$ cat config.mk
export PLATFORM = asap7
export DESIGN_NAME = crc32_stream
export DESIGN_NICKNAME = d
export VERILOG_FILES = /design/src/rtl/crc32_pkg.sv /design/src/rtl/crc32_byte_step.sv /design/src/rtl/crc32_stream.sv
export SDC_FILE = /design/constraint.sdc
export NUM_CORES = 1
export LEC_CHECK = 0
export ABC_AREA = 1
export BUFFER_PORTS_ARGS = -buffer_cell BUFx2_ASAP7_75t_R
export CORE_ASPECT_RATIO = 1.2
export CORE_MARGIN = 0.75
export CORE_UTILIZATION = 50
export CORNER = WC
export CTS_CLUSTER_DIAMETER = 40
export DETAILED_ROUTE_END_ITERATION = 12
export PLACE_DENSITY = 0.79
export SLEW_MARGIN = 20
export SYNTH_ARGS = -nofsm -noshare
export SYNTH_HDL_FRONTEND = slang
export SYNTH_SLANG_ARGS = --single-unit
$ cat constraint.sdc
# times in ps, capacitances in fF
create_clock -name clock -period 1363 [get_ports clock]
set_clock_uncertainty 15 [all_clocks]
set_input_delay 272.6 -clock clock [delete_from_list [all_inputs] [get_ports clock]]
set_output_delay 272.6 -clock clock [all_outputs]
set_load 0.5 [all_outputs]
$ cat src/rtl/crc32_pkg.sv
// Shared definitions for the streaming CRC-32 engine.
//   - Reflected polynomial, residue and standard init/xor-out constants
//   - FSM state type
//   - crc32_byte(): one-byte reflected CRC-32 update, bit-serial, no table
package crc32_pkg;

    localparam logic [31:0] CRC32_POLY_REFL  = 32'hEDB88320;
    localparam logic [31:0] CRC32_RESIDUE    = 32'hDEBB20E3;
    localparam logic [31:0] CRC32_INIT_STD   = 32'hFFFFFFFF;
    localparam logic [31:0] CRC32_XOROUT_STD = 32'hFFFFFFFF;

    typedef enum logic [1:0] {
        IDLE = 2'd0,
        RUN  = 2'd1,
        DONE = 2'd2
    } crc32_state_e;

    // Fold one byte into the register, LSB first.
    function automatic logic [31:0] crc32_byte(input logic [31:0] crc, input logic [7:0] data);
        logic [31:0] c;
        c = crc ^ {24'h0, data};
        for (int i = 0; i < 8; i++) begin
            c = c[0] ? ((c >> 1) ^ CRC32_POLY_REFL) : (c >> 1);
        end
        return c;
    endfunction

endpackage

$ cat src/rtl/crc32_byte_step.sv
// Combinational single-byte CRC-32 update stage.
//   crc_i  : register value before this byte
//   data_i : byte to fold
//   crc_o  : register value after this byte
module crc32_byte_step
    import crc32_pkg::*;
(
    input  logic [31:0] crc_i,
    input  logic [7:0]  data_i,
    output logic [31:0] crc_o
);

    assign crc_o = crc32_byte(crc_i, data_i);

endmodule

$ cat src/rtl/crc32_stream.sv
// Streaming reflected CRC-32 engine with valid/ready input beats and a held
// per-frame result.
// Optional feature macro: CRC32_RESIDUE_CHECK_EN (enables the crc_ok residue
// comparator; without it crc_ok is tied low).
// Ports:
//   clock, reset_n                         clock, async active-low reset
//   in_valid/in_ready/in_data              input beat handshake and bytes
//   in_sof/in_eof/in_last_bytes            frame delimiters, eof byte count-1
//   crc_valid/crc_ready/crc_value/crc_ok   held per-frame result
//   drop_pulse                             beat outside a frame was discarded
module crc32_stream
    import crc32_pkg::*;
#(
    parameter int unsigned    DATA_W  = 32,
    parameter logic [31:0]    INIT    = CRC32_INIT_STD,
    parameter logic [31:0]    XOR_OUT = CRC32_XOROUT_STD,
    parameter logic [31:0]    RESIDUE = CRC32_RESIDUE,
    localparam int unsigned   NB      = DATA_W / 8,
    localparam int unsigned   LB_W    = (NB > 1) ? $clog2(NB) : 1
) (
    input  logic              clock,
    input  logic              reset_n,
    input  logic              in_valid,
    output logic              in_ready,
    input  logic [DATA_W-1:0] in_data,
    input  logic              in_sof,
    input  logic              in_eof,
    input  logic [LB_W-1:0]   in_last_bytes,
    output logic              crc_valid,
    input  logic              crc_ready,
    output logic [31:0]       crc_value,
    output logic              crc_ok,
    output logic              drop_pulse
);

    // Elaboration-time width legality check
    if (DATA_W != 8 && DATA_W != 16 && DATA_W != 32) begin : g_bad_width
        $error("crc32_stream: DATA_W must be 8, 16 or 32");
    end

    crc32_state_e state_q, state_d;
    logic [31:0]  raw_q, raw_d;
    logic         in_ready_q, in_ready_d;
    logic         crc_valid_q, crc_valid_d;
    logic [31:0]  crc_value_q, crc_value_d;
    logic         crc_ok_q, crc_ok_d;
    logic         drop_q, drop_d;

    logic [31:0]  seed;
    logic [31:0]  stage_out [NB];
    logic [31:0]  eof_crc;
    logic [31:0]  fold;
    logic         accept;
    logic         frame_end;
    logic         ok_on_eof;

    // A sof beat restarts the chain from INIT regardless of any partial frame
    assign seed = in_sof ? INIT : raw_q;

    // Byte chain: byte 0 (in_data[7:0]) is folded first
    for (genvar b = 0; b < NB; b++) begin : g_byte
        logic [31:0] c_in;
        logic [31:0] c_out;
        if (b == 0) begin : g_first
            assign c_in = seed;
        end else begin : g_next
            assign c_in = g_byte[b-1].c_out;
        end
        crc32_byte_step u_step (
            .crc_i  (c_in),
            .data_i (in_data[8*b +: 8]),
            .crc_o  (c_out)
        );
        assign stage_out[b] = c_out;
    end

    // On eof beats only bytes 0..in_last_bytes count
    if (NB == 1) begin : g_eof_single
        logic unused_lb;
        assign unused_lb = ^in_last_bytes;
        assign eof_crc   = stage_out[0];
    end else begin : g_eof_mux
        assign eof_crc = stage_out[in_last_bytes];
    end

    assign fold   = in_eof ? eof_crc : stage_out[NB-1];
    assign accept = in_valid & in_ready_q;

`ifdef CRC32_RESIDUE_CHECK_EN
    assign ok_on_eof = (fold == RESIDUE);
`else
    logic [31:0] unused_residue;
    assign unused_residue = RESIDUE;
    assign ok_on_eof      = 1'b0;
`endif

    // Next-state and output logic
    always_comb begin
        state_d     = state_q;
        raw_d       = raw_q;
        crc_valid_d = crc_valid_q;
        crc_value_d = crc_value_q;
        crc_ok_d    = crc_ok_q;
        drop_d      = 1'b0;
        frame_end   = 1'b0;

        unique case (state_q)
            IDLE: begin
                if (accept) begin
                    if (in_sof) begin
                        raw_d = fold;
                        if (in_eof) frame_end = 1'b1;
                        else        state_d   = RUN;
                    end else begin
                        drop_d = 1'b1;
                    end
                end
            end
            RUN: begin
                if (accept) begin
                    raw_d = fold;
                    if (in_eof) frame_end = 1'b1;
                end
            end
            DONE: begin
                if (crc_valid_q && crc_ready) begin
                    state_d     = IDLE;
                    crc_valid_d = 1'b0;
                end
            end
            default: state_d = IDLE;
        endcase

        if (frame_end) begin
            state_d     = DONE;
            crc_valid_d = 1'b1;
            crc_value_d = fold ^ XOR_OUT;
            crc_ok_d    = ok_on_eof;
        end

        in_ready_d = (state_d != DONE);
    end

    // State and output registers
    always_ff @(posedge clock or negedge reset_n) begin
        if (!reset_n) begin
            state_q     <= IDLE;
            raw_q       <= INIT;
            in_ready_q  <= 1'b1;
            crc_valid_q <= 1'b0;
            crc_value_q <= 32'h0;
            crc_ok_q    <= 1'b0;
            drop_q      <= 1'b0;
        end else begin
            state_q     <= state_d;
            raw_q       <= raw_d;
            in_ready_q  <= in_ready_d;
            crc_valid_q <= crc_valid_d;
            crc_value_q <= crc_value_d;
            crc_ok_q    <= crc_ok_d;
            drop_q      <= drop_d;
        end
    end

    assign in_ready   = in_ready_q;
    assign crc_valid  = crc_valid_q;
    assign crc_value  = crc_value_q;
    assign crc_ok     = crc_ok_q;
    assign drop_pulse = drop_q;

endmodule

=== Word level (Yosys, flattened, before mapping) ===
Index checks and enable logic that the tools add are counted.

* Bitwise gates (word level): 39
* Equality and inequality tests: 6
* Magnitude comparators: 1
* Reduce and logical (&&, ||, !) cells: 7
* Multiplexer cells: 58

{| class="wikitable"
|+ Operator list
! kind !! number
|-
| 32-bit 2-to-1 mux || 39
|-
| 13-bit NOT with 14-bit output || 32
|-
| 32-bit by 8-bit bitwise XOR with 32-bit output || 4
|-
| 32-bit binary-select mux with 2-bit select || 1
|-
| 32-bit case mux with 2 select lines || 1
|-
| 32-bit NOT || 1
|-
| 1-bit 2-to-1 mux || 10
|-
| 2-bit 2-to-1 mux || 5
|-
| 2-bit != test (second input constant) || 4
|-
| 2-bit case mux with 3 select lines || 1
|-
| 2-bit nonzero test || 3
|-
| 4-bit AND reduction || 1
|-
| 3-bit >= comparator (second input constant) || 1
|-
| 2-bit NOT with 3-bit output || 1
|-
| 2-bit by 1-bit == test with 1-bit output (second input constant) || 1
|-
| 2-bit == test (second input constant) || 1
|-
| 2-bit logical NOT || 1
|-
| 1-bit case mux with 2 select lines || 1
|-
| 2-bit AND reduction || 1
|-
| 1-bit AND || 1
|-
| 1-bit logical AND || 1
|}

* Register bits: 69
* Output and inout port bits: 36
* Input port bits: 40

=== Longest topological paths before layout ===
Gate-level depths: netlist of the first run.

* Depth after elaboration: 76
* Depth in mapped cells: 28
* Gate-level depth less buffers: 26

=== Hierarchy ===
From an unflattened synthesis of the first run, not the netlist that was laid out.

* Cell total of the unflattened synthesis: 1289
* Area, all modules: 164.812 µm²

{| class="wikitable"
|+ Modules (own cells, without submodules)
! module !! instances !! cells each !! area an instance (µm²) !! sequential area each (µm²)
|-
| crc32_stream || 1 || 725 || 90.863 || 26.157
|-
| crc32_byte_step || 4 || 141 || 18.487 || 0.000
|}

=== Worst setup path after synthesis of the first run ===
No wires, ideal clock.

* Path kind: input to register
* From: input port in_sof
* To: register raw_q[20]
* Setup slack: 71.9 ps
* Required time: 1310.2 ps
* Setup time: 37.8 ps
* Path buffers: 2
* Cell stages on the path: 27
* Data arrival time: 1238.2 ps
* Path through: BUFx12f > INVx6 > BUFx12f > NAND3x1 > NAND2x1 > XNOR2x2 > NOR2x1 > OAI21x1 > AOI21x1 > OAI21x1 > NAND2x1 > OAI21x1 > AOI21x1 > NOR2x1 > NAND2x1 > AOI21x1 > OAI21x1 > AOI21x1 > NOR2x1 > OAI21x1 > NAND2x1 > INVx2 > XOR2x2 > NOR2x1 > INVx1 > OAI21x1 > AOI21x1

* Word-level cells in the longest chain between the ends: 57

{| class="wikitable"
|+ RTL lines
! element !! RTL line !! text
|-
| start: declaration || crc32_stream.sv:26 || <nowiki>input logic in_sof,</nowiki>
|-
| 32-bit 2-to-1 mux || crc32_stream.sv:58 || <nowiki>assign seed = in_sof ? INIT : raw_q;</nowiki>
|-
| 32-bit by 8-bit bitwise XOR with 32-bit output || crc32_pkg.sv:21 || <nowiki>c = crc ^ {24'h0, data};</nowiki>
|-
| 13-bit NOT with 14-bit output (no line) || - ||
|-
| 32-bit 2-to-1 mux || crc32_pkg.sv:23 || <nowiki>c = c[0] ? ((c >> 1) ^ CRC32_POLY_REFL) : (c >> 1);</nowiki>
|-
| 32-bit 2-to-1 mux / 13-bit NOT with 14-bit output (equally long branches) (3 in a row) || - ||
|-
| 13-bit NOT with 14-bit output (no line) / 32-bit 2-to-1 mux (equally long branches) || - ||
|-
| 32-bit 2-to-1 mux / 13-bit NOT with 14-bit output (equally long branches) (4 in a row) || - ||
|-
| 32-bit by 8-bit bitwise XOR with 32-bit output, or another cell as far along || crc32_pkg.sv:21 ||
|-
| [... 35 more ...] || - ||
|-
| 13-bit NOT with 14-bit output (no line) / 32-bit 2-to-1 mux (equally long branches) || - ||
|-
| 32-bit 2-to-1 mux || crc32_pkg.sv:23 ||
|-
| 32-bit binary-select mux with 2-bit select || crc32_stream.sv:83 || <nowiki>assign eof_crc = stage_out[in_last_bytes];</nowiki>
|-
| 32-bit 2-to-1 mux (not written as such) (2 in a row) || crc32_stream.sv:83 ||
|-
| 32-bit 2-to-1 mux || crc32_stream.sv:86 || <nowiki>assign fold = in_eof ? eof_crc : stage_out[NB-1];</nowiki>
|-
| 32-bit 2-to-1 mux || crc32_stream.sv:110 || <nowiki>if (in_sof) begin</nowiki>
|-
| 32-bit 2-to-1 mux || crc32_stream.sv:109 || <nowiki>if (accept) begin</nowiki>
|-
| 32-bit case mux with 2 select lines || crc32_stream.sv:107 || <nowiki>unique case (state_q)</nowiki>
|-
| end signal: assignment || crc32_stream.sv:156 || <nowiki>raw_q <= raw_d;</nowiki>
|-
| end: declaration || crc32_stream.sv:42 || <nowiki>logic [31:0] raw_q, raw_d;</nowiki>
|}

Parallel ways exist; a longest one is shown, timed or not. The select of a mux whose other input is x is not followed.
A chain may end at the register's enable or synchronous reset.

=== Worst setup path in the final report of the first run ===
* From: input port in_sof
* To: register crc_value_q[5] (netlist: crc_value[5])

* Word-level cells in the longest chain between the ends: 55

{| class="wikitable"
|+ RTL lines
! element !! RTL line !! text
|-
| 32-bit 2-to-1 mux || crc32_stream.sv:58 ||
|-
| 32-bit by 8-bit bitwise XOR with 32-bit output || crc32_pkg.sv:21 ||
|-
| 32-bit 2-to-1 mux / 13-bit NOT with 14-bit output (equally long branches) || - ||
|-
| 32-bit 2-to-1 mux || crc32_pkg.sv:23 ||
|-
| 32-bit 2-to-1 mux / 13-bit NOT with 14-bit output (equally long branches) || - ||
|-
| 32-bit 2-to-1 mux (2 in a row) || crc32_pkg.sv:23 ||
|-
| 32-bit 2-to-1 mux / 13-bit NOT with 14-bit output (equally long branches) || - ||
|-
| 13-bit NOT with 14-bit output (no line) / 32-bit 2-to-1 mux (equally long branches) || - ||
|-
| [... 35 more ...] || - ||
|-
| 13-bit NOT with 14-bit output (no line) / 32-bit 2-to-1 mux (equally long branches) || - ||
|-
| 32-bit 2-to-1 mux (3 in a row) || crc32_pkg.sv:23 ||
|-
| 13-bit NOT with 14-bit output (no line) / 32-bit 2-to-1 mux (equally long branches) || - ||
|-
| 32-bit 2-to-1 mux || crc32_pkg.sv:23 ||
|-
| 32-bit binary-select mux with 2-bit select || crc32_stream.sv:83 ||
|-
| 32-bit 2-to-1 mux (not written as such) (2 in a row) || crc32_stream.sv:83 ||
|-
| 32-bit 2-to-1 mux || crc32_stream.sv:86 ||
|-
| 32-bit NOT (no line) || - ||
|-
| end signal: assignment || crc32_stream.sv:159 || <nowiki>crc_value_q <= crc_value_d;</nowiki>
|-
| end: declaration || crc32_stream.sv:45 || <nowiki>logic [31:0] crc_value_q, crc_value_d;</nowiki>
|}

Parallel ways exist; a longest one is shown, timed or not. The select of a mux whose other input is x is not followed.

==> impl_metrics.yaml, run 1 <==
routing:
  drt-initial-drc-count: 149
  antenna_left: 0
  via_count: 11068
  drtPass1Iterations: 4
  drt_wl_total_microns: 3673
  wl_per_cell_microns: 2.434
  drt-vias-per-instance: 7.335
  drc: 0
setup_path:
  r2r_setup_slack_ps: 205
  r2r_cells: 23
  path_max_fanout: 16
  cp.arrival_ps: 1319
  worstReg2RegEnd: "crc_value[5]$_DFFE_PN0P_"
  worst_setup_path_end_kind: "register"
  r2r_start: "raw_q[3]$_DFFE_PN1P_"
  worstSetupStartpointType: "input pin"
  required_ps: 1401
  worst-setup-path-type: "in -> reg"
timing:
  slew_violations: 0
  setup_violations: 0
  min_period_over_period_pct: 94.00
  relSlewSlack_pct: 20.70
  rsz0062_at_grt: "no"
  holdWs_ps: 69.45
  fmax_ghz: 0.7805
  hold_viol_final: 0
  worstMarginPinSlew_ps: 253.8
  min_period_ps: 1281
clock_tree:
  clockBufferDepth: 2
  hold_buffers: 0
  cts_made_buffers: 9
  insertion_delay_ps: 95
  htreeDepth: 3
  clkSinkCount: 69
  post_cts_resized: 0
  cts_setup_buffers: 0
  cts-root-buf: "BUFx4"
  cts_tree: "built"
  cts.clk_slew.worst_paths_ps: 19
hold_path:
  hold_class: "reg -> reg"
  hold_path.startpoint: "crc_value[22]$_DFFE_PN0P_"
  whs_path_depth: 1
  hold_path_end: "crc_value[22]$_DFFE_PN0P_"
final_layout:
  seq_area_sq_um: 26.16
  nets: 1404
  syn2layout_area_growth_pct: 9.794
  multi_input_area_sq_um: 113.9
  fin_util_pct: 55.26
  final_area_sq_um: 165.3
  final_cell_mix: "XOR2x2 (211), INVx1 (141), AOI21x1 (115), NAND2x1 (108), OAI21x1 (107)"
  diodes: 0
  nFillCells: 1547
  final_common_cell: "XOR2x2"
  drive_above_1_share_pct: 34.84
global_route:
  gr-total-overflow: 0
  grt_max_degree: 44
  grt-busiest-layer: "M3"
  grt_pass1_vias: 10007
  grt_util_m2_pct: 27.44
  grt_pass1_wl_microns: 5558
  use_m4_pct: 2.314
  grtUsagem3_pct: 28.29
  track_usage_pct: 12.59
place:
  dpl_cell_area_sq_um: 162.0
  gp_congestion: 0.6335
  port_buffers: 74
  dpl.hpwl_microns: 3126
logic_synthesis:
  synth_area_sq_um: 150.5
  synth_area_leader_cell: "XOR2x2"
  synth_seq_area_share_pct: 17.38
  synth_top_area_share_pct: 22.48
  ys_top_cells_by_area: "XOR2x2 (22%), DFFASRHQNx1 (17%), AOI21x1 (8.9%), OAI21x1 (8.3%), NAND2x1 (6.3%)"
  ys_types: 38
  synth.avg_cell_area_sq_um: 0.1236
  synthArstFlopShare_pct: 100.0
  yosysWarnings: 1
  synthCells: 1218
  ys.flop_type: "DFFASRHQNx1"
  ys_seq_elements: 69
floorplanning:
  row_count: 70
  die_area_sq_um: 355.5
  die_h_microns: 20.51
  core_area_sq_um: 299.0
  die_x_microns: 17.34
  pin_count: 76
  initial_core_util_pct: 50.33
flow_run:
  maxCapViolCount: 0
status:
  status: "completed"
-- metal layers --
| metal | vias to the layer above | routed length [microns] |
|---|---|---|
| M5 | 2 | 90 |
| M7 | - | 0 |
| M4 | 84 | 377 |
| M3 | 688 | 1960 |
| M1 | 4131 | - |
| M6 | 0 | 1 |
| M2 | 6163 | 1243 |
-- state kept, by name (all words and copies together) (netlist names) --
register and cells:
in_ready 1, state_q 2, crc_valid 1, raw_q 32, drop_pulse 1, crc_value 32
-- per-stage QoR --
stage | setup WS (ps) | setup TNS [ps] | std cells
after floorplan | 71.93 | 0 | 1286
after global placement | 7.578 | 0 | 1489
after detailed placement | -1.900 | -2.163 | 1489
after CTS | 92.72 | 0 | 1505
after global routing | 51.22 | 0 | 1509
final | 81.72 | 0 | 1509
-- cell families after synthesis --
group	share of synthesized area, %
flip-flops	17.38
XOR/XNOR	27.66
buffers and inverters	6.868
AO/OA/AOI/OAI	27.85
AND/OR/NAND/NOR	20.19
other	0.05812
-- synth_stat cells (2+ instances only) --
master       count
XOR2x2         211
INVx1          145
AOI21x1        115
NAND2x1        108
OAI21x1        107
AO21x1         106
NOR2x1         105
DFFASRHQNx1     69
BUFx2           42
XNOR2x2         42
AND2x2          35
OA21x2          27
NAND3x1         24
NAND2x2         13
AND3x1          11
OAI22x1         11
AO22x1           5
OR3x1            5
NOR3x1           4
XOR2x1           4
NOR2x2           3
OA22x2           3
AOI211x1         2
AOI22x1          2
BUFx12f          2
INVx2            2
OA211x2          2
OR2x2            2
XNOR2x1          2
-- critical path, cell delays in order --
cell	delay, ps
BUFx2	33
INVx6	31
NAND3x1	49
NAND2x2	45
XOR2x2	78
NAND2x1	25
AOI21x1	38
NOR2x1	63
XOR2x2	89
XNOR2x2	63
XOR2x2	45
XOR2x2	60
INVx1	19
AOI21x1	37
NOR2x1	39
NAND2x1	33
AOI21x1	34
NOR2x1	45
XOR2x2	56
XOR2x2	60
NAND2x1	16
AO21x1	55
AOI21x1	23
-- how the worst max path moves through the flow --
stage	slack, ps	to	cells after the start	startpoint
2_1_floorplan	72	raw_q[20]$_DFFE_PN1P_	27	in_sof
3_3_place_gp	8	crc_value[5]$_DFFE_PN0P_	23	in_sof
3_5_place_dp	-2	crc_value[5]$_DFFE_PN0P_	23	in_sof
4_1_cts	93	raw_q[5]$_DFFE_PN1P_	23	in_sof
5_1_grt	51	raw_q[5]$_DFFE_PN1P_	22	in_sof
6_report	82	crc_value[5]$_DFFE_PN0P_	23	in_sof
-- area by class of cell --
| type | count | area share, % |
|---|---|---|
| flip-flops and latches | 69 | 15.83 |
| inverters | 149 | 4.076 |
| tie cells | 70 | 1.853 |
| well taps | 140 | 2.470 |
| clock buffers | 11 | 1.262 |
| repair buffers | 112 | 5.311 |
| clock inverters | 5 | 0.2470 |
| multi-input cells | 953 | 68.95 |
Power of run 1 is not shown: default switching activity piles up to over one toggle a cycle in this logic, so the estimate is an artifact.
==> run 2, diff against run 1 <==
- PLACE_DENSITY: 0.79 -> 0.81
- RECOVER_POWER: not set -> 100
- clock period: 1363 -> 1140 ps (I/O delays scaled with it)
==> impl_metrics.yaml, run 2 (synthesis gave the netlist of run 1 again) <==
status:
  status: "complete, but fails checks"
  violations: "max-slew violations"
final_layout:
  final_cell_mix: "BUFx2 (326), XOR2x2 (211), INVx1 (139), AOI21x1 (115), OAI21x1 (107)"
  diodes: 0
  drive_above_1_share_pct: 47.60
  syn2layout_area_growth_pct: 25.95
  nets: 1680
  final_common_cell: "BUFx2"
  fin_util_pct: 63.39
clock_tree:
  insertion_delay_ps: 94
  cts_made_buffers: 9
  cts.clk_slew.worst_paths_ps: 19
  htreeDepth: 3
  cts_tree: "built"
  hold_buffers: 0
  clkSinkCount: 69
  cts-root-buf: "BUFx4"
  clockBufferDepth: 2
global_route:
  gr-total-overflow: 0
  track_usage_pct: 13.38
  grt_util_m2_pct: 28.55
  grt-busiest-layer: "M3"
  use_m4_pct: 2.325
  grt_max_degree: 53
  grt_pass1_wl_microns: 5918
  grtUsagem3_pct: 30.32
  grt_pass1_vias: 11147
timing:
  worstMarginPinSlew_ps: 348.6
  min_period_over_period_pct: 99.16
  min_period_ps: 1130
  fmax_ghz: 0.8846
  relSlewSlack_pct: -8.934
  hold_viol_final: 0
  slew_violations: 43
  setup_violations: 0
routing:
  drt-vias-per-instance: 6.923
  drc: 0
  drt_wl_total_microns: 3927
  antenna_left: 0
  via_count: 12357
  drtPass1Iterations: 4
  wl_per_cell_microns: 2.200
  drt-initial-drc-count: 153
setup_path:
  worst-setup-path-type: "in -> reg"
  worst_setup_path_end_kind: "register"
  required_ps: 1203
  path_max_fanout: 5
  cp.arrival_ps: 1193
  worstSetupStartpointType: "input pin"
floorplanning:
  pin_count: 76
  core_area_sq_um: 299.0
  die_h_microns: 20.51
  initial_core_util_pct: 50.33
  die_area_sq_um: 355.5
  row_count: 70
  die_x_microns: 17.34
place:
  gp_congestion: 0.6413
  dpl.hpwl_microns: 3317
  port_buffers: 74
flow_run:
  maxCapViolCount: 0
hold_path:
  hold_class: "reg -> reg"
run 2: what timing repair did:
item	4_1_cts	5_1_grt
pin swaps	0	86
gates resized for setup	4	24
setup buffers	0	38
setup endpoints to repair	30	49
run 2: stage by stage:
step / std cells / worst slack, ps / cell area [sq um] / hold slack, ps / TNS (ps)
3_5_place_dp: 1729 / -112.7 / 182.3 / 70.31 / -5562
3_3_place_gp: 1729 / -107.4 / 182.3 / 68.15 / -4901
2_1_floorplan: 1286 / -68.45 / 154.4 / 63.44 / -1642
5_1_grt: 1785 / -4.475 / 189.6 / 72.93 / -10.20
6_report: 1785 / 9.569 / 189.6 / 69.74 / 0
4_1_cts: 1745 / 0.07294 / 185.0 / 70.22 / 0
run 2: worst max-delay path, stage by stage:
cell     delay, ps
BUFx3           24
BUFx6f          26
NAND3x2         31
NAND2x2         31
XOR2x2          69
BUFx6f          31
NAND2x2         12
AOI21x1         27
NOR2x2          32
XOR2x1          48
XOR2x1          45
XOR2x2          66
XOR2x2          58
XOR2x2          62
XOR2x1          51
XNOR2x2         76
NAND2x2         28
NAND2x2         24
XOR2x2          74
NOR2x1          26
OAI21x1         42
NOR2x1          24
AO21x2          48
run 2: path summary, 6_finish.rpt:
| check | from | to | slack [ps] | cells past startpoint |
|---|---|---|---|---|
| worst max-delay path | in_data[0] | crc_value[28]$_DFFE_PN0P_ | 10 | 23 |
| worst min-delay path | crc_value[22]$_DFFE_PN0P_ | crc_value[22]$_DFFE_PN0P_ | 70 | 1 |
| worst max register to register | raw_q[0]$_DFFE_PN1P_ | crc_value[28]$_DFFE_PN0P_ | 41 | 22 |
| worst min register to register | crc_value[22]$_DFFE_PN0P_ | crc_value[22]$_DFFE_PN0P_ | 70 | 1 |
| max in group asynchronous | reset_n | raw_q[20]$_DFFE_PN1P_ | 618 | 2 |
| min in group asynchronous | reset_n | crc_value[7]$_DFFE_PN0P_ | 164 | 1 |
run 2: layer usage:
metal | up-vias | routed length (microns)
M2 | 6706 | 1234
M7 | - | 0
M5 | 0 | 138
M6 | 0 | 0
M3 | 868 | 2107
M1 | 4679 | -
M4 | 104 | 446
run 2: cell type report:
type / count / area (sq um)
Inverter: 149 / 6.809
Timing Repair Buffer: 388 / 31.23
Clock buffer: 13 / 2.231
Tap cell: 140 / 4.082
Clock inverter: 3 / 0.2333
Sequential cell: 69 / 26.16
Multi-Input combinational cell: 953 / 115.8
Tie cell: 70 / 3.062
Fill cell: 1424 / 109.5
Power of run 2 is left out for the same reason.
==> run 3, diff against run 2 <==
- CORE_UTILIZATION: 50 -> 57
- PLACE_DENSITY: 0.81 -> 0.9
==> impl_metrics.yaml, run 3 (synthesis gave the netlist of run 1 again) <==
status:
  status: "complete, but fails checks"
  violations: "negative setup slack"
clock_tree:
  cts.clk_slew.worst_paths_ps: 20
  insertion_delay_ps: 95
  clkSinkCount: 69
  cts-root-buf: "BUFx4"
  cts_made_buffers: 9
  cts_tree: "built"
  clockBufferDepth: 2
  hold_buffers: 0
  htreeDepth: 3
floorplanning:
  pin_count: 76
  die_h_microns: 19.30
  initial_core_util_pct: 57.96
  row_count: 65
  die_x_microns: 16.33
  core_area_sq_um: 259.7
  die_area_sq_um: 315.2
timing:
  worstMarginPinSlew_ps: 313.7
  setup_violations: 31
  hold_viol_final: 0
  rsz0062_at_grt: "yes"
  final.setup.worst_slack_ps: -26.33
  fmax_ghz: 0.8574
  min_period_over_period_pct: 102.3
  relSlewSlack_pct: 1.967
  slew_violations: 0
  min_period_ps: 1166
routing:
  drc: 0
  drt-initial-drc-count: 258
  via_count: 13319
  drt_wl_total_microns: 4542
  routed-wl-m4_microns: 630
  m3_length_microns: 2380
  wl_per_cell_microns: 2.560
  drtPass1Iterations: 4
  antenna_left: 0
  drt-vias-per-instance: 7.508
  wl_m2_microns: 1211
final_layout:
  syn2layout_area_growth_pct: 26.12
  drive_above_1_share_pct: 47.75
  fin_util_pct: 73.10
  final_area_sq_um: 189.8
  nets: 1679
  final_cell_mix: "BUFx2 (306), XOR2x2 (211), INVx1 (137), AOI21x1 (115), OAI21x1 (107)"
  diodes: 0
  final_common_cell: "BUFx2"
setup_path:
  cp_top_family: "XOR/XNOR gates"
  cpPeakStageDelay_ps: 81
  worstSetupStartpointType: "input pin"
  worst_setup_path_end_kind: "register"
  slowest_stage: "XNOR2x2"
  cp.arrival_ps: 1209
  path_max_fanout: 5
  crit_top_cell: "AOI21x1"
  critPathBufInv: 7
  required_ps: 1183
  worst-setup-path-type: "in -> reg"
place:
  gp_congestion: 0.6488
  dpl_cell_area_sq_um: 180.1
  dpl.hpwl_microns: 3402
  port_buffers: 74
global_route:
  grt_pass1_vias: 11714
  gr-total-overflow: 0
  grt_max_degree: 46
  track_usage_pct: 15.89
  grt_pass1_wl_microns: 6178
flow_run:
  maxCapViolCount: 0
hold_path:
  hold_class: "reg -> reg"
[run 3: changes by cell type in the layout (fill, tap and decap cells not counted), moves of 4 or more]
cell	delta
BUFx2	-20
BUFx6f	-7
NAND3x1	-4
NAND3x2	+4
BUFx3	+22
[run 3: timing repair]
action | in CTS | in global routing
setup endpoints to repair | 42 | 44
setup buffers | 14 | 37
resized for setup | 11 | 27
pin swaps | 31 | 70
[run 3: layout make-up]
cell class | count | area [sq um]
Clock buffer | 11 | 2.085
Clock inverter | 5 | 0.4082
Fill cell | 984 | 69.85
Inverter | 149 | 6.809
Multi-Input combinational cell | 953 | 116.1
Sequential cell | 69 | 26.16
Tap cell | 130 | 3.791
Tie cell | 70 | 3.062
Timing Repair Buffer | 387 | 31.43
[run 3: worst register-to-register path: stages (launching register included)]
cell and delay [ps]:
DFFASRHQNx1 111, INVx1 39, OAI21x1 43, BUFx3 48
AOI21x1 25, INVx1 25, NAND3x1 19, NAND2x1 39
XNOR2x2 81, XOR2x1 53, XOR2x1 45, XOR2x2 62
XOR2x2 61, XOR2x2 63, XOR2x1 49, XNOR2x2 78
NAND2x2 28, BUFx3 31, BUFx6f 28, NAND3x2 17
AOI21x1 24, NOR2x1 29, BUFx3 33, OAI21x1 19
AOI21x1 23, AOI21x1 19
[run 3: metal layers]
layer	GRT usage, %	up-vias	part of all wire [%]
M1	-	4676	-
M2	31.12	7101	27
M3	35.31	1314	52
M4	3.969	228	14
M5	6.538	0	7.0
M6	0	0	0
M7	0	-	0
[run 3: path summary, 6_finish.rpt]
path | startpoint | end | slack, ps | depth (start not counted)
worst max-delay path | in_sof | raw_q[17]$_DFFE_PN1P_ | -26 | 26
worst min-delay path | crc_value[22]$_DFFE_PN0P_ | crc_value[22]$_DFFE_PN0P_ | 69 | 1
worst max register to register | raw_q[0]$_DFFE_PN1P_ | raw_q[17]$_DFFE_PN1P_ | 1 | 25
worst min register to register | crc_value[22]$_DFFE_PN0P_ | crc_value[22]$_DFFE_PN0P_ | 69 | 1
max in group asynchronous | reset_n | raw_q[5]$_DFFE_PN1P_ | 633 | 2
min in group asynchronous | reset_n | state_q[1]$_DFF_PN0_ | 176 | 1
[run 3: through the flow]
step | setup slack [ps] | TNS (ps) | hold WS, ps | instances
detailed placement | -134.2 | -6144 | 69.91 | 1704
global placement | -110.7 | -4868 | 68.19 | 1704
floorplan | -68.45 | -1642 | 63.44 | 1286
finish | -26.33 | -311.1 | 69.11 | 1774
CTS | 2.993 | 0 | 69.76 | 1734
global route | -39.44 | -857.6 | 72.33 | 1774
Power of run 3 is left out for the same reason.
